<file path="config.mk">
export PLATFORM = ihp-sg13g2
export DESIGN_NAME = sound_tone_generator
export DESIGN_NICKNAME = d
export VERILOG_FILES = /design/src/rtl/sound_tone_generator.sv
export SDC_FILE = /design/constraint.sdc
export NUM_CORES = 1
export LEC_CHECK = 0
export BUFFER_PORTS_ARGS = -buffer_cell sg13g2_buf_2
export CAP_MARGIN = 15
export CORE_MARGIN = 20
export CORE_UTILIZATION = 55
export DETAILED_ROUTE_END_ITERATION = 6
export PLACE_DENSITY = 0.75
export SLEW_MARGIN = 20
export SYNTH_ARGS = -nofsm -noshare
export SYNTH_HDL_FRONTEND = slang
export SYNTH_SLANG_ARGS = --single-unit
</file>
<file path="constraint.sdc">
create_clock -name clk -period 2.9 [get_ports clk]
set_input_delay 0.145 -clock clk [delete_from_list [all_inputs] [get_ports clk]]
set_output_delay 0.145 -clock clk [all_outputs]
set_load 0.01 [all_outputs]
</file>
<file path="src/rtl/sound_tone_generator.sv">
// Square-wave tone engine driven by the sound sequencer. It turns a note code into
// PCM samples, switches notes only at half-period boundaries, and hands samples over valid/ready.
module sound_tone_generator #(
  parameter int unsigned                CLK_FREQ_HZ = 50_000_000,
  parameter int unsigned                SAMPLE_DIV  = 1042,
  parameter int unsigned                SAMPLE_W    = 16,
  parameter logic signed [SAMPLE_W-1:0] AMPLITUDE   = 16'sh2000
) (
  input  logic                       clk,
  input  logic                       resetN,
  input  logic [3:0]                 sound,
  input  logic                       sound_enable,
  input  logic                       turbo_enable,
  output logic signed [SAMPLE_W-1:0] sample,
  output logic                       sample_valid,
  input  logic                       sample_ready,
  output logic                       playing,
  output logic                       overrun,
  input  logic                       clear_overrun
);

  localparam int unsigned       TICK_W    = (SAMPLE_DIV > 1) ? $clog2(SAMPLE_DIV) : 1;
  localparam logic [TICK_W-1:0] TICK_LAST = TICK_W'(SAMPLE_DIV - 1);

  function automatic logic [15:0] note_freq(input logic [3:0] code);
    case (code)
      4'd1:    note_freq = 16'd262;
      4'd2:    note_freq = 16'd294;
      4'd3:    note_freq = 16'd330;
      4'd4:    note_freq = 16'd349;
      4'd5:    note_freq = 16'd392;
      4'd6:    note_freq = 16'd440;
      4'd7:    note_freq = 16'd494;
      4'd8:    note_freq = 16'd523;
      4'd9:    note_freq = 16'd587;
      4'd10:   note_freq = 16'd659;
      4'd11:   note_freq = 16'd698;
      4'd12:   note_freq = 16'd784;
      4'd13:   note_freq = 16'd880;
      4'd14:   note_freq = 16'd988;
      4'd15:   note_freq = 16'd1047;
      default: note_freq = 16'd0;
    endcase
  endfunction

  // Code 0 is silence and never loads the counter, so its entry stays 0.
  function automatic logic [15:0][23:0] build_half_table();
    logic [15:0][23:0] tbl;
    int unsigned       f;
    for (int i = 0; i < 16; i++) begin
      f = 32'(note_freq(4'(i)));
      if (f == 32'd0) begin
        tbl[i] = 24'd0;
      end else begin
        tbl[i] = 24'(CLK_FREQ_HZ / (32'd2 * f));
      end
    end
    return tbl;
  endfunction

  localparam logic [15:0][23:0] HALF_TABLE = build_half_table();

  typedef enum logic {
    IDLE = 1'b0,
    PLAY = 1'b1
  } state_t;

  state_t                     state_q;
  logic [23:0]                cnt_q;
  logic                       level_q;
  logic                       playing_q;
  logic [TICK_W-1:0]          tick_q, tick_d;
  logic signed [SAMPLE_W-1:0] sample_q, sample_d;
  logic                       valid_q, valid_d;
  logic                       overrun_q, overrun_d;

  logic                       req_s;
  logic                       tick_s;
  logic [23:0]                reload_s;
  logic signed [SAMPLE_W-1:0] inst_s;

  // Request decode and reload value taken from the inputs at the moment they are latched.
  always_comb begin
    req_s = sound_enable && (sound != 4'd0);
    if (turbo_enable) begin
      reload_s = (HALF_TABLE[sound] >> 1) - 24'd1;
    end else begin
      reload_s = HALF_TABLE[sound] - 24'd1;
    end
  end

  // Tone FSM: inputs are re-sampled only when the half-period counter expires.
  always_ff @(posedge clk or negedge resetN) begin
    if (!resetN) begin
      state_q   <= IDLE;
      cnt_q     <= 24'd0;
      level_q   <= 1'b1;
      playing_q <= 1'b0;
    end else begin
      case (state_q)
        IDLE: begin
          if (req_s) begin
            state_q   <= PLAY;
            cnt_q     <= reload_s;
            level_q   <= 1'b1;
            playing_q <= 1'b1;
          end
        end
        PLAY: begin
          if (cnt_q == 24'd0) begin
            if (req_s) begin
              level_q <= ~level_q;
              cnt_q   <= reload_s;
            end else begin
              level_q   <= 1'b1;
              state_q   <= IDLE;
              playing_q <= 1'b0;
            end
          end else begin
            cnt_q <= cnt_q - 24'd1;
          end
        end
        default: begin
          state_q   <= IDLE;
          cnt_q     <= 24'd0;
          level_q   <= 1'b1;
          playing_q <= 1'b0;
        end
      endcase
    end
  end

  // Sample ticker plus output register handshake; an overwrite beats a simultaneous clear.
  always_comb begin
    inst_s = '0;
    if (state_q == PLAY) begin
      if (level_q) begin
        inst_s = AMPLITUDE;
      end else begin
        inst_s = -AMPLITUDE;
      end
    end else begin
      inst_s = '0;
    end

    tick_s = (tick_q == TICK_LAST);
    if (tick_s) begin
      tick_d = '0;
    end else begin
      tick_d = tick_q + TICK_W'(1);
    end

    sample_d = sample_q;
    if (tick_s) begin
      sample_d = inst_s;
      valid_d  = 1'b1;
    end else if (valid_q && sample_ready) begin
      valid_d  = 1'b0;
    end else begin
      valid_d  = valid_q;
    end

    if (tick_s && valid_q && !sample_ready) begin
      overrun_d = 1'b1;
    end else if (clear_overrun) begin
      overrun_d = 1'b0;
    end else begin
      overrun_d = overrun_q;
    end
  end

  // Sample path registers.
  always_ff @(posedge clk or negedge resetN) begin
    if (!resetN) begin
      tick_q    <= '0;
      sample_q  <= '0;
      valid_q   <= 1'b0;
      overrun_q <= 1'b0;
    end else begin
      tick_q    <= tick_d;
      sample_q  <= sample_d;
      valid_q   <= valid_d;
      overrun_q <= overrun_d;
    end
  end

  assign sample       = sample_q;
  assign sample_valid = valid_q;
  assign playing      = playing_q;
  assign overrun      = overrun_q;

endmodule

</file>
== Word level (Yosys, flattened, before mapping) ==
Memory sizes are Yosys's and may differ from the RTL's.
Index checks and enable logic that the tools add are counted.
Cells by class
  add/subtract/negate cells: 4
  order comparisons: 1
  equality and inequality tests: 4
  mux-type cells: 22
  bitwise logic cells: 2
  reductions and logical operators: 11
Operators with widths (count)
  two-way mux 24 bit: 4
  case mux 24 bit (2 select lines): 1
  subtractor 24 x 1 -> 24 bit, second input constant: 2
  two-way mux 16 bit: 2
  logical NOT 24 bit: 1
  subtractor 23 x 1 -> 24 bit, second input constant: 1
  adder 11 x 1 -> 11 bit, second input constant: 1
  equality test 11 bit, second input constant: 1
  two-way mux 1 bit: 11
  two-way mux 11 bit: 1
  case mux 1 bit (2 select lines): 3
  < comparator 4 x 5 -> 1 bit, second input constant: 1
  logical AND 1 bit: 4
  != test 2 bit, second input constant: 2
  nonzero test 2 bit: 2
  nonzero test 4 bit: 1
  AND reduction 3 bit: 1
  != test 2 x 1 -> 1 bit, second input constant: 1
  inverter 1 bit: 2
  AND reduction 2 bit: 1
  logical NOT 1 bit: 1
Storage, ports and cells
  register bits after elaboration: 56
  bits in read-only memories: 384
  memories kept: 1
Memory list
  (no name shown): depth 16, bits a word 24, rd ports 1, clocked after Yosys merged registers in 0, write ports 0, line 88  | reload_s = HALF_TABLE[sound] - 24'd1;

== Depth between registers and ports, before layout ==
Gate-level depths: netlist of the first run.
  depth after elaboration: 7
  mapped depth: 9
  gate-level depth less buffers: 5

== Worst setup path before layout of the first run ==
No wires, ideal clock.
  path kind: reg-to-reg
  start: register cnt_q[3]
  end: register cnt_q[1]
  setup time: 138 ps
  arrival time: 1113 ps
  data required time: 2762 ps
  path slack: 1649 ps
  cell stages (with the launch flop): 9
  clock period less this slack: 1251 ps
  cells stage by stage: dfrbpq_1 > buf_8 > nor4_2 > nand3_1 > buf_4 > o21ai_1 > buf_2 > mux2_1 > a221oi_1
On the way
  word-level cells in the longest chain between the ends: 3
RTL lines
  start: declaration: line 69  | logic [23:0] cnt_q;
  start signal: assignment: line 104  | cnt_q <= reload_s;
  start signal: assignment: line 113  | cnt_q <= reload_s;
  start signal: assignment: line 120  | cnt_q <= cnt_q - 24'd1;
  logical NOT 24 bit: line 110  | if (cnt_q == 24'd0) begin
  two-way mux 24 bit: line 110
  case mux 24 bit (2 select lines): line 100  | case (state_q)
No other way between the ends.
A chain may end at the register's enable or synchronous reset.

== Final worst setup path of the first run ==
Same ends and word-level chain as after synthesis.

==> metrics.cfg, run 1 <==
[sta]
final.min_clock_period_ns = 2.078
fin_setup_tns_ns = 0
slew_violations = 0
worst_rel_slew_slack_pct = 82.38
setup_repair_after_global_routing_missed_its_margin = false
timing_hold_violations_final = 0
setup_viol_count_final = 0
min_period_over_period_pct = 71.66
finClkSkew_ns = 0.006502
fmaxAchievable_ghz = 0.4812
timing_worst_slew_pin_value_ns = 0.4418
pins_over_their_fanout_limit = 0

[cts]
cts_tree = built
cts_post_setup_buffers_inserted = 0
cts_max_path_buffers = 2
cts_resized = 0
cts_root_buffer = sg13g2_buf_4
clk_latency_ns = 0.22
clock_sink_count = 42
cts_buffers = 9
post_cts_hold_buffer_count = 0
cts-htree-levels = 3
clk_transition_reported_paths_ns = 0.05

[yosys]
share_of_the_yosys_chip_area_belonging_to_registers_pct = 35.45
synth_top_cells_by_area = sg13g2_dfrbpq_1 35%, sg13g2_o21ai_1 5.3%, sg13g2_buf_1 4.8%
share_of_the_synthesized_netlist_area_taken_by_xor_and_xnor_gates_pct = 4.002
post_synth_inst_count = 419
synth_top_cells_by_count = 42 x sg13g2_dfrbpq_1, 38 x sg13g2_buf_1, 34 x sg13g2_o21ai_1
yosys.cell_types.count = 33
synth.ff_latch_count = 42
synth_comb_area_leader = simple AND/OR/NAND/NOR gates
synth.mux.area_fraction_pct = 1.876
synth_area_sq_mm = 0.005804
synth_top_flop_cell = sg13g2_dfrbpq_1
synth_simple_gate_area_share_pct = 32.17
synth-compound-area-share_pct = 17.03
yosys_warnings = 1
most_numerous_cell_in_the_yosys_netlist = sg13g2_dfrbpq_1
library_cell_with_the_largest_summed_area_after_synthesis = sg13g2_dfrbpq_1
yosys.area.top_type_share_pct = 35.45
post_synth.cell_area_avg_sq_um = 13.85

[place]
detailedPlacementHpwl_mm = 8.772
globalplace.congestion = 0.5189
place.port_buffers = 15

[status]
run_status = finished, final reports clean

[floorplan]
floorplan.tapcells = 0
die_h_microns = 142.7
floorplan.core_area_sq_mm = 0.01005
initial_utilization_pct = 57.76
io_pins = 29
chipWidth_microns = 142.7
num_rows = 26
die_area_sq_mm = 0.02037

[setup_path]
timing.critical_path.from_type = flop
timing_worst_setup_path_type = flop to flop
regToRegEndpoint = cnt_q[1]$_DFF_PN0_
endpoint = cnt_q[1]$_DFF_PN0_
worst_setup_path_startpoint = cnt_q[3]$_DFF_PN0_
timing.reg2reg.setup_slack_ns = 0.82
critical_path_required_ns = 2.99
reg2reg_from = cnt_q[3]$_DFF_PN0_
timing.critical_path.to_type = flop
cp_max_fo = 8
arrival_ns = 2.16
r2r.worst_path.cells = 7

[detailed_routing]
ant_nets = 0
metal2Wirelength_mm = 5.700
drtIter0Drc = 242
detail_route.wirelength_mm = 11.12
remaining_drc_errors = 0
metal4_length_microns = 613
routed-wl-metal3_mm = 4.803
routed-via-count = 3120
viasPerCell = 6.933
number_of_detailed_route_iterations_in_the_first_pass = 4
detail_route.wl_per_cell_microns = 24.70

[pwr]
fin_total_pwr_uw = 1333
vdd_ir_drop_max_mv = 2.176
power.leakage_uw = 0.2698
power.density_cell_area_mw_per_mm2 = 221.2

[cells_and_area]
num_antenna_cells = 0
flip_flop_and_latch_area_sq_mm = 0.002058
fraction_of_final_layout_cells_with_drive_strength_greater_than_1_pct = 7.556
area_occupied_by_multi_input_gates_sq_mm = 0.003197
num-nets-final = 456
filler_cell_count = 579
area_growth_syn_to_layout_pct = 3.814

[global_route]
grtUsageTotal_pct = 7.714
grt_first_pass_wirelength_mm = 18.14
via_count_of_the_first_global_routing_pass = 2978
global_route.overflow_total = 0
antenna_violations_before_repair = 0
grt_max_degree = 9

[min_path]
holdCritPathClass = input pin to flop

[flow_run]
max_cap_viol_count = 0

[registers in the layout (all words and copies together), names as in the netlist]
| signal | cells |
|---|---|
| cnt_q | 24 |
| level_q | 1 |
| overrun | 1 |
| playing | 1 |
| sample | 2 |
| sample_valid | 1 |
| state_q | 1 |
| tick_q | 11 |
[power by group]
part           switching (uW)  internal (uW)  total, uW
Combinational             107           82.9        190
Sequential               49.0            845        894
Clock                     128            120        249
Total                     285           1050       1330
[cells by family after synthesis]
kind of cell,Yosys count
and+or+nand+nor,195
AOI/OAI and AO/OA,93
buffers and inverters,66
DFF,42
xor gates and xnor gates,16
muxes,6
other,1
[worst min-delay path by stage]
stage | start | end | depth (start not counted)
floorplan | resetN | cnt_q[0]$_DFF_PN0_ | 0
global route | clear_overrun | overrun$_DFFE_PN0P_ | 3
finish | clear_overrun | overrun$_DFFE_PN0P_ | 3
global placement | sample[13]$_DFFE_PN0P_ | sample[13]$_DFFE_PN0P_ | 2
CTS | clear_overrun | overrun$_DFFE_PN0P_ | 3
detailed placement | cnt_q[23]$_DFF_PN0_ | cnt_q[23]$_DFF_PN0_ | 2
[metrics by stage]
step / utilization, % / cell area (sq um) / cells / hold slack, ns / worst slack, ns
floorplan: - / 5891 / 431 / 0.2420 / 1.649
global placement: 58.34 / 5862 / 435 / 0.2732 / 0.9915
detailed placement: 58.34 / 5862 / 435 / 0.2712 / 0.8713
CTS: 59.97 / 6026 / 450 / 0.1024 / 0.8454
global route: 59.97 / 6026 / 450 / 0.09923 / 0.6175
finish: 59.97 / 6026 / 450 / 0.1142 / 0.8217
[worst max-delay path: stages (launching register included)]
cell             delay, ns
sg13g2_dfrbpq_1       0.24
sg13g2_nor4_2         0.25
sg13g2_nand3_1        0.36
sg13g2_o21ai_1        0.47
sg13g2_buf_2          0.23
sg13g2_buf_2          0.12
sg13g2_mux2_1         0.16
sg13g2_a221oi_1       0.11
[layout by cell type (no fill, tap or decap), types with 4 or more instances in the layout]
master           Yosys  final
sg13g2_o21ai_1      34     34
sg13g2_a21oi_1      21     21
sg13g2_a21o_1        8      8
sg13g2_nand4_1       8      8
sg13g2_and3_1        5      5
sg13g2_or3_1         5      5
sg13g2_nand2_1      27     27
sg13g2_inv_1        14     20
sg13g2_nor4_1       13     13
sg13g2_buf_1        38     39
sg13g2_dfrbpq_1     42     42
sg13g2_a22oi_1      13     13
sg13g2_nor2b_1      12     12
sg13g2_nand2b_1     19     19
sg13g2_tielo         1     13
sg13g2_and2_1       17     17
sg13g2_nand3_1      22     22
sg13g2_nor4_2        6      6
sg13g2_xnor2_1      12     12
sg13g2_buf_2         9     17
sg13g2_xor2_1        4      4
sg13g2_a221oi_1     16     16
sg13g2_buf_4         1      9
sg13g2_nor3_1       23     23
sg13g2_mux2_1        6      6
sg13g2_or2_1        10     10
sg13g2_nor2_1       21     21
[area by class of cell]
| class | count | share of cell area, % |
|---|---|---|
| clock buffers | 9 | 2.168 |
| clock inverters | 6 | 0.5420 |
| inverters | 14 | 1.265 |
| multi-input cells | 310 | 53.06 |
| flip-flops and latches | 42 | 34.15 |
| tie cells | 13 | 1.566 |
| repair buffers | 56 | 7.257 |
[metal layers]
layer   global-route usage [%]  up-vias  part of all wire [%]
Metal5                       0        -                     0
Metal4                       0        0                   5.5
Metal3                   11.25      127                    43
Metal2                   20.76     1439                    51
Metal1                       -     1554                     -
Power figures use the tool's default switching activity.
==> inputs of run 2 (changes only) <==
- PLACE_DENSITY: 0.75 -> 0.78
- clock period: 2.9 -> 1.9 ns (I/O delays scaled with it)
==> metrics.cfg, run 2 (synthesized netlist as in run 1, its figures left out) <==
[cts]
post_cts_hold_buffer_count = 0
cts_post_setup_buffers_inserted = 0
cts_max_path_buffers = 2
cts_tree = built
clk_latency_ns = 0.23
cts_root_buffer = sg13g2_buf_4
clk_transition_reported_paths_ns = 0.05
clock_sink_count = 42
cts_resized = 0
cts_buffers = 9
cts-htree-levels = 3

[sta]
setup_viol_count_final = 0
fmaxAchievable_ghz = 0.6615
finClkSkew_ns = 0.007016
timing_worst_slew_pin_value_ns = 0.2866
timing_hold_violations_final = 0
slew_violations = 0
worst_rel_slew_slack_pct = 88.57
pins_over_their_fanout_limit = 0
setup_repair_after_global_routing_missed_its_margin = false
final.min_clock_period_ns = 1.512
fin_setup_tns_ns = 0
min_period_over_period_pct = 79.57
setup_slack_ns = 0.3882

[cells_and_area]
num-nets-final = 458
area_growth_syn_to_layout_pct = 4.001
num_antenna_cells = 0
largest_reg_flops = 24
regMostFlops = cnt_q
fin_util_pct = 60.08
fraction_of_final_layout_cells_with_drive_strength_greater_than_1_pct = 7.080
layout_common_cells = 43 x sg13g2_buf_1, 42 x sg13g2_dfrbpq_1, 34 x sg13g2_o21ai_1, 27 x sg13g2_nand2_1, 23 x sg13g2_nor3_1
layout.cells.most_common = sg13g2_buf_1

[place]
detailedPlacementHpwl_mm = 8.844
globalplace.congestion = 0.4992
place.port_buffers = 15
detailedPlace.worstSlack_ns = 0.4152

[detailed_routing]
metal2Wirelength_mm = 5.851
metal4_length_microns = 521
drtIter0Drc = 266
detail_route.wl_per_cell_microns = 24.74
viasPerCell = 6.907
detail_route.wirelength_mm = 11.18
remaining_drc_errors = 0
ant_nets = 0
routed-wl-metal3_mm = 4.809
number_of_detailed_route_iterations_in_the_first_pass = 4
routed-via-count = 3122

[pwr]
switching_power_uw = 437.8
clock_power_share_pct = 18.7
switching_share_pct = 21.49
p_seq_share_pct = 67.1
power.leakage_uw = 0.2714
power_frac_comb_pct = 14.2
vdd_ir_drop_max_mv = 6.729
internal_power_uw = 1599
power.density_cell_area_mw_per_mm2 = 337.5

[global_route]
via_count_of_the_first_global_routing_pass = 3033
grtUsageTotal_pct = 7.739
global_route.overflow_total = 0
antenna_violations_before_repair = 0
grt_first_pass_wirelength_mm = 18.22
grt_max_degree = 9

[min_path]
holdCritPathClass = input pin to flop

[setup_path]
timing.critical_path.to_type = flop
crit_slowest_cell = sg13g2_nor4_1
timing.critical_path.cells = nor4_1 > nand4_1 > o21ai_1 > buf_1 > or2_1 > nand4_1
worst_path_dominant_cell_family = simple AND/OR/NAND/NOR gates
worstPathBufferInverterCount = 1
crit_top_cell = sg13g2_nand4_1
cp_max_fo = 8
arrival_ns = 1.61
timing_worst_setup_path_type = flop to flop
worst_path_largest_cell_delay_ns = 0.28
timing.critical_path.from_type = flop
critical_path_required_ns = 2.00

[status]
run_status = finished, final reports clean

[floorplan]
floorplan.tapcells = 0
chipWidth_microns = 142.7
initial_utilization_pct = 57.76
die_h_microns = 142.7
io_pins = 29
die_area_sq_mm = 0.02037
floorplan.core_area_sq_mm = 0.01005
num_rows = 26

[flow_run]
max_cap_viol_count = 0

==> run 2: changes by cell type in the layout (fill, tap and decap cells not counted), sizes merged <==
cell / delta
buf: +2
==> run 2: worst paths after layout <==
| path | slack (ns) | end | startpoint | cells past startpoint |
|---|---|---|---|---|
| setup / recovery | 0.39 | cnt_q[4]$_DFF_PN0_ | cnt_q[20]$_DFF_PN0_ | 6 |
| setup reg to reg | 0.39 | cnt_q[4]$_DFF_PN0_ | cnt_q[20]$_DFF_PN0_ | 6 |
| hold reg to reg | 0.29 | sample[13]$_DFFE_PN0P_ | sample[13]$_DFFE_PN0P_ | 2 |
| hold / removal | 0.08 | overrun$_DFFE_PN0P_ | clear_overrun | 3 |
| min in group asynchronous | 0.11 | tick_q[10]$_DFF_PN0_ | resetN | 1 |
| max in group asynchronous | 1.20 | cnt_q[15]$_DFF_PN0_ | resetN | 3 |
==> run 2: routing by layer <==
layer | up-vias | GRT usage (%) | part of all wire (%)
Metal1 | 1558 | - | -
Metal2 | 1459 | 20.34 | 52
Metal3 | 105 | 11.66 | 43
Metal4 | 0 | 0 | 4.7
Metal5 | - | 0 | 0
==> run 2: worst register-to-register path: cells and delay by family, from the launching register on <==
kind / cells / stage delay, ns
and+or+nand+nor: 4 / 0.70
AOI/OAI and AO/OA: 1 / 0.27
DFF: 1 / 0.21
buffers and inverters: 1 / 0.21
==> run 2: power by group through the flow <==
stage	Clock, uW	Combinational [uW]	Sequential (uW)
4_1_cts	391	285	1360
3_3_place_gp	0	281	1380
5_1_grt	430	317	1370
2_1_floorplan	0	251	1350
3_5_place_dp	0	282	1380
6_report	381	290	1370
==> run 2: layout make-up <==
| class | count | area [sq um] |
|---|---|---|
| Clock buffer | 9 | 130.6 |
| Clock inverter | 6 | 32.66 |
| Fill cell | 573 | 4012 |
| Inverter | 14 | 76.20 |
| Multi-Input combinational cell | 310 | 3197 |
| Sequential cell | 42 | 2058 |
| Tie cell | 13 | 94.35 |
| Timing Repair Buffer | 58 | 448.2 |
==> run 2: through the flow <==
step | std cells | hold slack (ns) | power [uW] | area, sq um
after floorplan | 431 | 0.1920 | 1604 | 5891
after global placement | 437 | 0.2728 | 1657 | 5873
after detailed placement | 437 | 0.2772 | 1662 | 5873
after CTS | 452 | 0.05771 | 2041 | 6037
after global routing | 452 | 0.05147 | 2120 | 6037
final | 452 | 0.07602 | 2038 | 6037
==> inputs of run 3 (changes only) <==
- clock period: 1.9 -> 1.2 ns (I/O delays scaled with it)
==> metrics.cfg, run 3 (synthesized netlist as in run 1, its figures left out) <==
[detailed_routing]
viasPerCell = 6.563
routed-via-count = 3544
ant_nets = 0
detail_route.wl_per_cell_microns = 24.28
number_of_detailed_route_iterations_in_the_first_pass = 5
drtIter0Drc = 231
detail_route.wirelength_mm = 13.11
remaining_drc_errors = 0

[status]
failed_checks = setup timing
run_status = finished, violations left

[floorplan]
io_pins = 29
die_area_sq_mm = 0.02037
floorplan.tapcells = 0
chipWidth_microns = 142.7
num_rows = 26
initial_utilization_pct = 57.76
die_h_microns = 142.7
floorplan.core_area_sq_mm = 0.01005

[cells_and_area]
filler_cell_count = 484
fin_util_pct = 69.05
area_growth_syn_to_layout_pct = 19.54
regMostFlops = cnt_q
fraction_of_final_layout_cells_with_drive_strength_greater_than_1_pct = 13.89
layout.cells.most_common = sg13g2_buf_1
num-nets-final = 546
num_antenna_cells = 0
layout_common_cells = 105 x sg13g2_buf_1, 38 x sg13g2_dfrbpq_1, 34 x sg13g2_o21ai_1, 31 x sg13g2_buf_2, 25 x sg13g2_nand2_1
largest_reg_flops = 24

[setup_path]
arrival_ns = 1.47
timing.critical_path.to_type = flop
timing.critical_path.cells = nor3_2 > buf_1 > buf_1 > and3_1 > a21oi_2 > buf_8 > mux2_1 > a221oi_1
reg2reg_from = cnt_q[0]$_DFF_PN0_
cp_max_fo = 6
timing.critical_path.from_type = flop
crit_top_cell = sg13g2_buf_1
worst_path_dominant_cell_family = buffers and inverters
critical_path_required_ns = 1.29
r2r.worst_path.cells = 8
worst_path_largest_cell_delay_ns = 0.19
timing_worst_setup_path_type = flop to flop
crit_slowest_cell = sg13g2_dfrbpq_2
timing.reg2reg.setup_slack_ns = -0.19
regToRegEndpoint = cnt_q[11]$_DFF_PN0_
worstPathBufferInverterCount = 3

[cts]
cts_root_buffer = sg13g2_buf_4
cts_tree = built
clk_latency_ns = 0.24
cts-htree-levels = 3
clk_transition_reported_paths_ns = 0.05
cts_max_path_buffers = 2
clock_sink_count = 42
cts_buffers = 9
post_cts_hold_buffer_count = 0

[sta]
setup_viol_count_final = 23
final.min_clock_period_ns = 1.386
setup_slack_ns = -0.1856
slew_violations = 0
pins_over_their_fanout_limit = 0
timing_hold_violations_final = 0
timing_worst_slew_pin_value_ns = 0.2449
worst_rel_slew_slack_pct = 90.23
min_period_over_period_pct = 115.5
fmaxAchievable_ghz = 0.7217
setup_repair_after_global_routing_missed_its_margin = true
finClkSkew_ns = 0.01240

[pwr]
power.leakage_uw = 0.2354
vdd_ir_drop_max_mv = 7.921
fin_total_pwr_uw = 3398
power.density_cell_area_mw_per_mm2 = 489.8

[place]
place.port_buffers = 15
detailedPlacementHpwl_mm = 10.12
globalplace.congestion = 0.5173

[global_route]
via_count_of_the_first_global_routing_pass = 3397
global_route.overflow_total = 0
grt_max_degree = 9
grt_first_pass_wirelength_mm = 20.64
grtUsageTotal_pct = 8.832
antenna_violations_before_repair = 0

[min_path]
worstHoldEndpoint = overrun$_DFFE_PN0P_
worst_hold_depth = 3
hold_start = clear_overrun
holdCritPathClass = input pin to flop

[flow_run]
max_cap_viol_count = 0

run 3: how the worst max path moves through the flow:
| stage | slack (ns) | depth (start not counted) | end | from |
|---|---|---|---|---|
| CTS | -0.07 | 7 | cnt_q[1]$_DFF_PN0_ | cnt_q[5]$_DFF_PN0_ |
| global placement | -0.07 | 6 | cnt_q[8]$_DFF_PN0_ | cnt_q[2]$_DFF_PN0_ |
| finish | -0.19 | 8 | cnt_q[11]$_DFF_PN0_ | cnt_q[0]$_DFF_PN0_ |
| global route | -0.24 | 8 | cnt_q[9]$_DFF_PN0_ | cnt_q[0]$_DFF_PN0_ |
| floorplan | 0.006 | 8 | cnt_q[1]$_DFF_PN0_ | cnt_q[3]$_DFF_PN0_ |
| detailed placement | -0.12 | 6 | cnt_q[8]$_DFF_PN0_ | cnt_q[4]$_DFF_PN0_ |
run 3: where the power goes:
group          total [uW]  switching (uW)  internal (uW)
clock network         621             330            291
registers            2120            72.0           2050
logic                 657             375            282
run 3: timing repair:
| action | in CTS | in global routing |
|---|---|---|
| setup endpoints to repair | 25 | 27 |
| setup buffers | 5 | 9 |
| resized for setup | 13 | 17 |
| pin swaps | 9 | 19 |
run 3: per-layer routing:
layer | vias to the layer above | track usage [%] | wire, microns
Metal1 | 1730 | - | -
Metal2 | 1591 | 20.83 | 6015
Metal3 | 212 | 14.75 | 6010
Metal4 | 11 | 0.4877 | 1028
Metal5 | - | 0 | 55
run 3: area by class of cell:
class / count / area (sq um) / share of cell area (%)
inverters: 14 / 76.20 / 1.098
flip-flops and latches: 42 / 2065 / 29.76
tie cells: 13 / 94.35 / 1.360
multi-input cells: 310 / 3288 / 47.38
clock buffers: 9 / 130.6 / 1.883
clock inverters: 6 / 32.66 / 0.4707
repair buffers: 146 / 1252 / 18.04
run 3: through the flow:
| step | cells | setup slack (ns) | hold WS [ns] | TNS, ns | instance area (sq um) |
|---|---|---|---|---|---|
| after floorplan | 431 | 0.006049 | 0.1570 | 0 | 5891 |
| after global placement | 512 | -0.07128 | 0.2502 | -0.7999 | 6490 |
| after detailed placement | 512 | -0.1217 | 0.2575 | -1.686 | 6490 |
| after CTS | 532 | -0.06563 | 0.01068 | -0.5038 | 6782 |
| after global routing | 540 | -0.2395 | 0.003578 | -4.197 | 6938 |
| final | 540 | -0.1856 | 0.01760 | -2.700 | 6938 |
run 3: worst register-to-register path, stage delays in order, from the launching register on:
cell and delay (ns):
sg13g2_dfrbpq_2 0.19, sg13g2_nor3_2 0.17, sg13g2_buf_1 0.13, sg13g2_buf_1 0.08, sg13g2_and3_1 0.15, sg13g2_a21oi_2 0.15, sg13g2_buf_8 0.12, sg13g2_mux2_1 0.12
sg13g2_a221oi_1 0.13
